`src/rtl/sat_counter.sv`:
```
// Saturating event counter with a sticky "reached all-ones" flag and synchronous clear.
// Clear takes priority over increment so a clear issued alongside an event still yields zero.
module sat_counter #(
    parameter int CNT_W = 8
) (
    input  logic             clk,
    input  logic             rst,
    input  logic             inc,
    input  logic             clr,
    output logic [CNT_W-1:0] count,
    output logic             sat
);

    localparam logic [CNT_W-1:0] CNT_MAX = '1;

    logic [CNT_W-1:0] count_q, count_d;
    logic             sat_q, sat_d;

    always_ff @(posedge clk or posedge rst) begin
        if (rst) begin
            count_q <= '0;
            sat_q   <= 1'b0;
        end else begin
            count_q <= count_d;
            sat_q   <= sat_d;
        end
    end

    always_comb begin
        count_d = count_q;
        sat_d   = sat_q;
        if (clr) begin
            count_d = '0;
            sat_d   = 1'b0;
        end else begin
            if (inc && (count_q != CNT_MAX)) begin
                count_d = count_q + CNT_W'(1);
            end
            sat_d = sat_q | (count_d == CNT_MAX);
        end
    end

    assign count = count_q;
    assign sat   = sat_q;

endmodule

```
`src/rtl/seq_det_param.sv`:
```
// Parametrised serial pattern detector with runtime-loadable pattern, selectable
// overlap and Mealy/Moore output timing, feeding a saturating match counter.
module seq_det_param #(
    parameter int               PAT_W   = 4,
    parameter logic [PAT_W-1:0] PAT_RST = PAT_W'(4'b1010),
    parameter bit               OVERLAP = 1'b1,
    parameter bit               MEALY   = 1'b1,
    parameter int               CNT_W   = 8
) (
    input  logic             clk,
    input  logic             rst,
    input  logic             en,
    input  logic             d_in,
    input  logic             load,
    input  logic [PAT_W-1:0] pattern_in,
    input  logic             cnt_clr,
    output logic             seq_det,
    output logic [CNT_W-1:0] match_cnt,
    output logic             cnt_sat
);

    localparam int               FILL_W    = $clog2(PAT_W);
    localparam logic [FILL_W-1:0] FILL_LAST = FILL_W'(PAT_W - 1);

    typedef enum logic {
        FILLING = 1'b0,
        ARMED   = 1'b1
    } phase_e;

    logic [PAT_W-1:0]  pattern_q, pattern_d;
    logic [PAT_W-2:0]  hist_q, hist_d;
    logic [FILL_W-1:0] fill_q, fill_d;
    logic              det_q, det_d;

    phase_e            phase;
    logic [PAT_W-1:0]  shifted;
    logic              match;

    // Only PAT_W-1 history bits are kept; the live d_in supplies the last bit of a match.
    always_ff @(posedge clk or posedge rst) begin
        if (rst) begin
            pattern_q <= PAT_RST;
            hist_q    <= '0;
            fill_q    <= '0;
            det_q     <= 1'b0;
        end else begin
            pattern_q <= pattern_d;
            hist_q    <= hist_d;
            fill_q    <= fill_d;
            det_q     <= det_d;
        end
    end

    always_comb begin
        pattern_d = pattern_q;
        hist_d    = hist_q;
        fill_d    = fill_q;
        det_d     = match;
        if (load) begin
            pattern_d = pattern_in;
            hist_d    = '0;
            fill_d    = '0;
        end else if (en) begin
            if (match && !OVERLAP) begin
                hist_d = '0;
                fill_d = '0;
            end else begin
                hist_d = shifted[PAT_W-2:0];
                fill_d = (fill_q == FILL_LAST) ? fill_q : fill_q + FILL_W'(1);
            end
        end
    end

    // Mealy output is gated by rst so it drops the instant reset is applied.
    always_comb begin
        phase   = (fill_q == FILL_LAST) ? ARMED : FILLING;
        shifted = {hist_q, d_in};
        match   = (phase == ARMED) && en && !load && (shifted == pattern_q);
        seq_det = MEALY ? (match && !rst) : det_q;
    end

    sat_counter #(
        .CNT_W (CNT_W)
    ) u_cnt (
        .clk   (clk),
        .rst   (rst),
        .inc   (match),
        .clr   (cnt_clr),
        .count (match_cnt),
        .sat   (cnt_sat)
    );

endmodule
```
`config.mk`:
```
export PLATFORM = asap7
export DESIGN_NAME = seq_det_param
export DESIGN_NICKNAME = d
export VERILOG_FILES = /design/src/rtl/sat_counter.sv /design/src/rtl/seq_det_param.sv
export SDC_FILE = /design/constraint.sdc
export NUM_CORES = 1
export LEC_CHECK = 0
export BUFFER_PORTS_ARGS = -buffer_cell BUFx2_ASAP7_75t_R
export CAP_MARGIN = 20
export CORE_AREA = 2.5 2.5 9 7.3
export CORNER = BC
export DETAILED_ROUTE_END_ITERATION = 8
export DIE_AREA = 0 0 11.5 9.8
export GPL_TIMING_DRIVEN = 0
export PLACE_DENSITY = 0.75
export REMOVE_ABC_BUFFERS = 1
export SYNTH_ARGS = -nofsm -noshare
export SYNTH_HDL_FRONTEND = slang
export SYNTH_SLANG_ARGS = --single-unit
```
`constraint.sdc`:
```
# times in ps, capacitances in fF
create_clock -name clk -period 320 [get_ports clk]
set_input_delay 80 -clock clk [delete_from_list [all_inputs] [get_ports clk]]
set_output_delay 80 -clock clk [all_outputs]
set_load 2 [all_outputs]
```
==> impl_metrics.tcl, run 1 <==
set metrics [dict create \
    die_area_sq_um 113 \
    slew_headroom_pct 64.4 \
    critPathSlowestCell "AND5x2" \
    switching_share_pct 31.0 \
    timing.final.crit_share_pct 87.3 \
    wirelength_um 270 \
    io_buffer_count 19 \
    post_synth_inst_count 101 \
    drt_first_pass_iters 3 \
    critical_path_startpoint_category "primary input" \
    cts_root_buffer "BUFx2" \
    setup.worst_path.end_class "primary output" \
    via_density_per_instance 5.67 \
    fillers 172 \
    timing.hold.worst.class "flop to flop" \
    grt_pass1_wl_um 433 \
    timing.final.setup_violations 0 \
    path_delay_family "buffers and inverters" \
    finalMaxSlewViolations 0 \
    detail_route.drc_violations 0 \
    vias 981 \
    gp_routability_congestion 0.491 \
    share_of_total_power_in_the_clock_network_pct 36.6 \
    cell_internal_pwr_uw 98.6 \
    pwr-share-seq_pct 43.2 \
    seq_area_sq_um 6.82 \
    design.core.area_sq_um 29.5 \
    tritoncts "done" \
    arrival_ps 199 \
    cp_max_fo 12 \
    clock_transition_at_the_registers_of_the_reported_paths_ps 21 \
    count_of_unique_library_cells_instantiated_by_yosys 29 \
    power.net_switching_uw 44.3 \
    drt.antenna.violating_nets 0 \
    die_height_um 9.80 \
    max-cap-violations 0 \
    synthesis.area_sq_um 15.4 \
    final_hold_viol_count 0 \
    rows 17 \
    post-dp-hpwl_um 228 \
    path_buf_inv 3 \
    grtUsageTotal_pct 2.98 \
    grt_max_degree 19 \
    yosys_register_bits 18 \
    final.min_clock_period_ps 279 \
    postCtsHoldBufs 0 \
    endpoint_required_time_on_the_critical_path_ps 240 \
    initial_utilization_pct 52.2 \
    comb_power_share_pct 20.2 \
    num_io_pins 20 \
    initialDrtViolationCount 10 \
    chipWidth_um 11.5 \
    timing.setup.critical_path_class "primary input to primary output" \
    post_drt_wl_per_cell_um 1.56 \
    path_cells "BUFx2 > INVx1 > AND5x2 > NAND3x1 > NOR2x1 > BUFx2" \
    postCtsResizedCells 0 \
    drive_above_1_share_pct 37.4 \
    power.density_cell_area_mw_per_mm2 7610 \
    synth-warning-count 1 \
    fin_tns_setup_ps 0 \
    utilization_pct 63.7 \
    flow.area_growth_from_synthesis_pct 21.9 \
    cts_max_path_buffers 2 \
    place_worst_setup_slack_ps 40.3 \
    ctsHtreeMaxLevel 1 \
    achievable-frequency_mhz 3580 \
    avgSynthCellArea_sq_um 0.153 \
    post-cts-setup-buffer-count 0 \
    num-nets-final 150 \
    cts.sink_count 18 \
    multi_input_comb_area_sq_um 7.68 \
    worst_ir_drop_vdd_uv 1430 \
    grt_pass1_vias 902 \
    worst_hold_slack_ps 40.4 \
    numCtsBuffers 3 \
    run_status "finished clean" \
    critical-path-top-cell-by-count "BUFx2" \
    worst_pin_slew_ps 114 \
    critical_path.max_stage_delay_ps 36 \
    synth-seq-area-share_pct 44.3 \
    unrepaired_setup_endpoints_after_global_routing "false" \
    clock_skew_ps 3.70 \
    power.leakage_uw 0.00901 \
    clk_latency_ps 34 \
    grt_remaining_overflow 0 \
    final.setup.worst_slack_ps 40.6 \
    insertedDiodeCount 0 \
]
[sequential cells by signal (all words and copies together), names as in the netlist]
name / flops
u_cnt.count: 8
pattern_q: 4
hist_q: 3
fill_q: 2
u_cnt.sat: 1
[worst register-to-register path, stage by stage, from the launching register on]
cell,delay [ps]
DFFASRHQNx1,60
XOR2x1,23
OR5x1,44
OA31x2,23
OR4x1,28
AOI21x1,10
[cell usage after synthesis]
cell         count  area, sq um
OR2x2            1       0.0875
AOI21x1          2        0.233
TIEHIx1          1       0.0437
AND4x1           1        0.102
XNOR2x1          4        0.700
NAND3x1          1        0.160
OA31x2           2        0.437
AND5x2           1        0.292
XOR2x2           2        0.321
OR2x4            1        0.117
NAND2x1          7        0.612
DFFASRHQNx1     18         6.82
OR3x1            4        0.350
OA211x2          4        0.467
AND2x4           2        0.292
NOR2x1           5        0.437
XNOR2x2          4        0.642
NOR3x1           1        0.160
OR4x1            5        0.510
AND4x2           1        0.117
INVx2            1       0.0583
AND2x2           5        0.437
XOR2x1           1        0.175
BUFx2            2        0.146
OA21x2           5        0.510
AND5x1           1        0.117
OR5x1            2        0.233
AO21x1           2        0.175
INVx1           15        0.656
[per-stage QoR]
| step | cells | total power [uW] | instance area, sq um |
|---|---|---|---|
| finish | 173 | 143 | 18.8 |
| floorplan | 116 | 86.4 | 16.0 |
| global route | 173 | 148 | 18.8 |
| detailed placement | 169 | 92.3 | 18.4 |
| global placement | 169 | 91.9 | 18.4 |
| CTS | 173 | 144 | 18.8 |
[worst paths after layout]
path,from,endpoint,slack (ps),cells after the start
worst max-delay path,load,seq_det,41,6
worst min-delay path,u_cnt.sat$_DFF_PP0_,u_cnt.sat$_DFF_PP0_,40,1
worst max register to register,hist_q[0]$_DFFE_PP0P_,u_cnt.sat$_DFF_PP0_,119,5
worst min register to register,u_cnt.sat$_DFF_PP0_,u_cnt.sat$_DFF_PP0_,40,1
max in group asynchronous,rst,pattern_q[3]$_DFFE_PP1P_,202,2
min in group asynchronous,rst,u_cnt.count[6]$_DFF_PP0_,72,2
[cell families after synthesis]
kind of cell / after synthesis / share of synthesized area, %
AO/OA/AOI/OAI: 15 / 11.8
XOR/XNOR: 11 / 11.9
AND/OR/NAND/NOR: 38 / 26.1
flip-flops: 18 / 44.3
buffers and inverters: 18 / 5.58
other: 1 / 0.284
[cell type report]
cell class	instances	share of cell area, %
multi-input cells	64	40.9
flip-flops and latches	18	36.3
repair buffers	19	7.38
well taps	34	5.28
tie cells	18	4.19
inverters	16	3.80
clock buffers	4	2.10
[layout by cell type, fill, tap and decap left out]
| cell type | count |
|---|---|
| AND2x2 | 5 |
| AND2x4 | 2 |
| AND4x1 | 1 |
| AND4x2 | 1 |
| AND5x1 | 1 |
| AND5x2 | 1 |
| AO21x1 | 2 |
| AOI21x1 | 2 |
| BUFx2 | 22 |
| BUFx8 | 1 |
| DFFASRHQNx1 | 18 |
| INVx1 | 15 |
| INVx2 | 1 |
| NAND2x1 | 7 |
| NAND3x1 | 1 |
| NOR2x1 | 5 |
| NOR3x1 | 1 |
| OA211x2 | 4 |
| OA21x2 | 5 |
| OA31x2 | 2 |
| OR2x2 | 1 |
| OR2x4 | 1 |
| OR3x1 | 4 |
| OR4x1 | 5 |
| OR5x1 | 2 |
| TIEHIx1 | 18 |
| XNOR2x1 | 4 |
| XNOR2x2 | 4 |
| XOR2x1 | 1 |
| XOR2x2 | 2 |
[per-layer routing]
metal	track usage, %	routed length [um]	vias to the layer above
M1	-	-	386
M2	6.59	113	538
M3	5.42	124	44
M4	1.22	19	13
M5	1.36	12	0
M6	0	0	0
M7	0	0	-
[power by group through the flow]
stage / combinational (uW) / sequential, uW / clock (uW)
6_report: 28.9 / 61.7 / 52.3
5_1_grt: 30.1 / 61.9 / 55.7
4_1_cts: 28.8 / 61.7 / 53.7
3_5_place_dp: 28.8 / 63.5 / 0
3_3_place_gp: 28.4 / 63.5 / 0
2_1_floorplan: 23.3 / 63.0 / 0
Power figures use the tool's default switching activity.
==> run 2: changes to the inputs <==
- CELL_PAD_IN_SITES_DETAIL_PLACEMENT: not set -> 0
- CELL_PAD_IN_SITES_GLOBAL_PLACEMENT: not set -> 1
- CORE_AREA: 2.5 2.5 9 7.3 -> 2.5 2.5 9.4 7.6
- DIE_AREA: 0 0 11.5 9.8 -> 0 0 11.9 10.1
- PLACE_DENSITY: 0.75 -> 0.8
==> impl_metrics.tcl, run 2 (synthesized netlist as in run 1, its figures left out) <==
set metrics [dict create \
    fin_tns_setup_ps 0 \
    fillers 188 \
    total_power_uw 144 \
    final_cell_mix "BUFx2 (22), DFFASRHQNx1 (18), TIEHIx1 (18), INVx1 (15), NAND2x1 (7)" \
    gp_routability_congestion 0.487 \
    via_density_per_instance 5.63 \
    drt.antenna.violating_nets 0 \
    initialDrtViolationCount 13 \
    power.leakage_uw 0.00901 \
    crit_path_end "seq_det" \
    final.min_clock_period_ps 279 \
    insertedDiodeCount 0 \
    power.density_cell_area_mw_per_mm2 7650 \
    startpoint "load" \
    grtUsageTotal_pct 2.98 \
    ctsHtreeMaxLevel 1 \
    finalMaxSlewViolations 0 \
    worst_pin_slew_ps 115 \
    max-cap-violations 0 \
    drt_first_pass_iters 2 \
    slew_headroom_pct 64.1 \
    post-dp-hpwl_um 233 \
    grt_pass1_vias 927 \
    cts.sink_count 18 \
    tritoncts "done" \
    flow.area_growth_from_synthesis_pct 22.2 \
    design.core.area_sq_um 33.3 \
    num_io_pins 20 \
    clock_skew_ps 3.76 \
    clock_transition_at_the_registers_of_the_reported_paths_ps 25 \
    setup.worst_path.end_class "primary output" \
    achievable-frequency_mhz 3590 \
    unrepaired_setup_endpoints_after_global_routing "false" \
    die_height_um 10.1 \
    num-nets-final 150 \
    postCtsResizedCells 0 \
    grt_max_degree 19 \
    final.setup.worst_slack_ps 41.3 \
    timing.final.setup_violations 0 \
    ff2ff_path_depth 5 \
    place_worst_setup_slack_ps 41.5 \
    crit-reg2reg-launch "hist_q[0]$_DFFE_PP0P_" \
    rows 18 \
    grt_pass1_wl_um 449 \
    clk_latency_ps 34 \
    arrival_ps 199 \
    cts_max_path_buffers 2 \
    timing.hold.worst.class "flop to flop" \
    numCtsBuffers 3 \
    reg2reg_to "u_cnt.sat$_DFF_PP0_" \
    critical_path_startpoint_category "primary input" \
    drive_above_1_share_pct 37.4 \
    wirelength_um 284 \
    postCtsHoldBufs 0 \
    final_hold_viol_count 0 \
    vias 985 \
    cp_max_fo 12 \
    post_drt_wl_per_cell_um 1.62 \
    initial_utilization_pct 46.2 \
    worst_hold_path.num_cells 1 \
    cts_root_buffer "BUFx2" \
    post-cts-setup-buffer-count 0 \
    die_area_sq_um 120 \
    detail_route.drc_violations 0 \
    worst_ir_drop_vdd_uv 1840 \
    timing.setup.critical_path_class "primary input to primary output" \
    largest_reg_flops 8 \
    grt_remaining_overflow 0 \
    ff2ff_setup_slack_ps 120 \
    io_buffer_count 19 \
    mostFrequentLayoutCell "BUFx2" \
    run_status "finished clean" \
    chipWidth_um 11.9 \
    timing.final.crit_share_pct 87.1 \
    endpoint_required_time_on_the_critical_path_ps 240 \
]
run 2: cell counts in the layout (fill, tap and decap cells not counted):
Identical to the previous run, type by type.
run 2: metrics by stage:
stage / instance area (sq um) / utilization, % / std cells / hold WS (ps)
2_1_floorplan: 16.0 / - / 116 / 37.8
3_3_place_gp: 18.4 / 55.3 / 171 / 39.4
3_5_place_dp: 18.4 / 55.3 / 171 / 40.7
4_1_cts: 18.8 / 56.5 / 175 / 40.9
5_1_grt: 18.8 / 56.5 / 175 / 42.3
6_report: 18.8 / 56.5 / 175 / 40.1
run 2: report_power, final:
group	switching [uW]	total, uW	internal [uW]	leakage (uW)
Combinational	15.0	29.0	14.0	0.00682
Sequential	3.90	61.8	57.9	0.00192
Clock	26.6	53.4	26.7	0.000283
run 2: worst min-delay path by stage:
stage                                    from                   to  slack [ps]
after detailed placement  u_cnt.sat$_DFF_PP0_  u_cnt.sat$_DFF_PP0_          41
after CTS                 u_cnt.sat$_DFF_PP0_  u_cnt.sat$_DFF_PP0_          41
final                     u_cnt.sat$_DFF_PP0_  u_cnt.sat$_DFF_PP0_          40
after global routing      u_cnt.sat$_DFF_PP0_  u_cnt.sat$_DFF_PP0_          42
after floorplan           u_cnt.sat$_DFF_PP0_  u_cnt.sat$_DFF_PP0_          38
after global placement    u_cnt.sat$_DFF_PP0_  u_cnt.sat$_DFF_PP0_          39
run 2: critical path, stage by stage:
cell and delay [ps]:
BUFx2 15, INVx1 31, AND5x2 36, NAND3x1 11
NOR2x1 8, BUFx2 16
run 2: routing by layer:
| layer | global-route usage, % | routed length (um) | vias to the layer above |
|---|---|---|---|
| M3 | 5.12 | 115 | 43 |
| M7 | 0 | 0 | - |
| M5 | 1.11 | 16 | 0 |
| M1 | - | - | 384 |
| M2 | 6.59 | 121 | 544 |
| M4 | 1.86 | 31 | 14 |
| M6 | 0 | 0 | 0 |
run 2: layout make-up:
type | count | area (sq um) | share of cell area [%]
inverters | 16 | 0.714 | 3.79
tie cells | 18 | 0.787 | 4.18
repair buffers | 19 | 1.39 | 7.35
flip-flops and latches | 18 | 6.82 | 36.2
multi-input cells | 64 | 7.68 | 40.8
clock buffers | 4 | 0.394 | 2.09
well taps | 36 | 1.05 | 5.57
==> run 3: changes to the inputs <==
- ABC_AREA: not set -> 1
- BUFFER_PORTS_ARGS: -buffer_cell BUFx2_ASAP7_75t_R -> -buffer_cell BUFx3_ASAP7_75t_R
- CORE_AREA: 2.5 2.5 9.4 7.6 -> 2.5 2.5 10 8
- DIE_AREA: 0 0 11.9 10.1 -> 0 0 12.5 10.5
- PLACE_DENSITY: 0.8 -> 0.82
==> impl_metrics.tcl, run 3 <==
set metrics [dict create \
    grt_pass1_vias 1141 \
    synth-seq-area-share_pct 36.5 \
    die_area_sq_um 131 \
    post-dp-hpwl_um 285 \
    setup.worst_path.end_class "primary output" \
    via_density_per_instance 5.72 \
    flow.area_growth_from_synthesis_pct 19.5 \
    path_cells "BUFx3 > INVx1 > AND5x1 > BUFx3" \
    avgSynthCellArea_sq_um 0.141 \
    slew_headroom_pct 62.5 \
    max-cap-violations 0 \
    critical_path_startpoint_category "primary input" \
    m3_length_um 158 \
    ff2ff_path_depth 11 \
    place_worst_setup_slack_ps 37.8 \
    worst_hold_path.num_cells 1 \
    arrival_ps 201 \
    top_layer "M5" \
    clock_transition_at_the_registers_of_the_reported_paths_ps 24 \
    total_m4_wirelength_after_detailed_routing_um 27 \
    grt_remaining_overflow 0 \
    cts_max_path_buffers 2 \
    vias 1190 \
    worst_ir_drop_vdd_uv 1730 \
    synth_largest_area_cell "DFFASRHQNx1" \
    io_buffer_count 19 \
    tritoncts "done" \
    synth_xor_xnor_area_share_pct 11.1 \
    ff2ff_setup_slack_ps 90 \
    worst_pin_slew_ps 120 \
    grt_max_degree 20 \
    clock_skew_ps 2.91 \
    chipWidth_um 12.5 \
    count_of_unique_library_cells_instantiated_by_yosys 26 \
    rows 19 \
    synth-simple-area-share_pct 32.5 \
    leading_post_synthesis_cells_by_instance_count "NOR2x1 (20), DFFASRHQNx1 (18), INVx1 (16)" \
    postCtsResizedCells 0 \
    synth_ff_type "DFFASRHQNx1" \
    power.density_cell_area_mw_per_mm2 6610 \
    grtUsageTotal_pct 3.22 \
    post_synth_inst_count 133 \
    endpoint_required_time_on_the_critical_path_ps 240 \
    crit-reg2reg-launch "u_cnt.count[1]$_DFF_PP0_" \
    yosys.area.top_type_share_pct 36.5 \
    critPathSlowestCell "INVx1" \
    synthesis.area_sq_um 18.7 \
    critical-path-top-cell-by-count "BUFx3" \
    initial_utilization_pct 48.9 \
    drive_above_1_share_pct 31.2 \
    cts.sink_count 18 \
    m2Wirelength_um 141 \
    fin_tns_setup_ps 0 \
    final.setup.worst_slack_ps 39.1 \
    timing.setup.critical_path_class "primary input to primary output" \
    achievable-frequency_mhz 3560 \
    clk_latency_ps 34 \
    die_height_um 10.5 \
    final.min_clock_period_ps 281 \
    drt_first_pass_iters 2 \
    final_cell_mix "NOR2x1 (20), BUFx3 (19), DFFASRHQNx1 (18), TIEHIx1 (18), INVx1 (16)" \
    final_hold_viol_count 0 \
    num-nets-final 181 \
    cts_root_buffer "BUFx2" \
    num_io_pins 20 \
    post-place-cells 204 \
    utilization_pct 58.5 \
    min_from "u_cnt.sat$_DFF_PP0_" \
    synth.most_common_cell "NOR2x1" \
    synth_compound_gate_area_share_pct 12.5 \
    yosys-top-cells-area "DFFASRHQNx1 (36%), NOR2x1 (9.4%), XOR2x2 (7.7%)" \
    postCtsHoldBufs 0 \
    reg2reg_to "u_cnt.sat$_DFF_PP0_" \
    numCtsBuffers 3 \
    timing.final.setup_violations 0 \
    ctsHtreeMaxLevel 1 \
    cp_max_fo 19 \
    run_status "finished clean" \
    drt.antenna.violating_nets 0 \
    post_drt_wl_per_cell_um 1.62 \
    gp_routability_congestion 0.507 \
    largest_reg_flops 8 \
    min_delay_worst_endpoint "u_cnt.sat$_DFF_PP0_" \
    power.leakage_uw 0.0116 \
    unrepaired_setup_endpoints_after_global_routing "false" \
    synth_comb_area_leader "simple AND/OR/NAND/NOR gates" \
    async_reset_ff_share_pct 100 \
    synth-warning-count 1 \
    post_synth_fa_ha_maj_area_fraction_pct 0 \
    wirelength_um 337 \
    critical_path.max_stage_delay_ps 51 \
    grt_pass1_wl_um 546 \
    post-cts-setup-buffer-count 0 \
    design.core.area_sq_um 38.2 \
    mostFrequentLayoutCell "NOR2x1" \
    yosys_register_bits 18 \
    timing.final.crit_share_pct 87.8 \
    finalMaxSlewViolations 0 \
    worst_hold_slack_ps 40.8 \
    timing.hold.worst.class "flop to flop" \
    initialDrtViolationCount 33 \
    post_layout_instance_count_excluding_filler_cells 208 \
    insertedDiodeCount 0 \
    detail_route.drc_violations 0 \
]
-- run 3: cell types whose count changed after synthesis, sizes merged, moves of 5 or more --
cell   delta
AO21      +6
NOR2     +17
OA21      -5
XOR2      +6
OAI21     +5
NAND2    +11
OR4       -5
-- run 3: metrics by stage --
stage,area [sq um],power [uW]
after global routing,22.4,153
after floorplan,19.2,88.2
after CTS,22.4,149
after global placement,22.0,95.6
final,22.4,148
after detailed placement,22.0,96.1
-- run 3: worst max path at each step --
| stage | startpoint | end | slack (ps) | cells past startpoint |
|---|---|---|---|---|
| floorplan | rst | seq_det | 74 | 2 |
| global placement | rst | seq_det | 38 | 4 |
| detailed placement | rst | seq_det | 38 | 4 |
| CTS | rst | seq_det | 38 | 4 |
| global route | rst | seq_det | 34 | 4 |
| finish | rst | seq_det | 39 | 4 |
-- run 3: worst max-delay path, delay by kind of cell --
kind                   cells  cell delay [ps]
buffers and inverters      3               76
AND/OR/NAND/NOR            1               42
-- run 3: cell type report --
type / count / area, sq um
flip-flops and latches: 18 / 6.82
well taps: 38 / 1.11
inverters: 20 / 1.08
clock buffers: 4 / 0.394
repair buffers: 19 / 1.66
tie cells: 18 / 0.787
multi-input cells: 91 / 10.5
fillers: 222 / 15.9
-- run 3: cell families (layout without fill, tap and decap cells) --
group	Yosys count	in the layout
compound gates	22	22
xor+xnor	13	13
buf+inv	23	43
simple gates	56	56
other cells	1	18
flops	18	18
-- run 3: power by group --
part	internal (uW)	switching [uW]	leakage, uW
Combinational	15.8	17.6	0.00942
Clock	26.7	26.6	0.000283
Sequential	56.3	4.69	0.00189
Total	98.8	48.8	0.0116
-- run 3: routing by layer --
layer	GRT usage [%]	vias to the layer above
M4	1.95	16
M1	-	469
M7	0	-
M3	5.84	43
M5	0.685	0
M6	0	0
M2	7.28	662
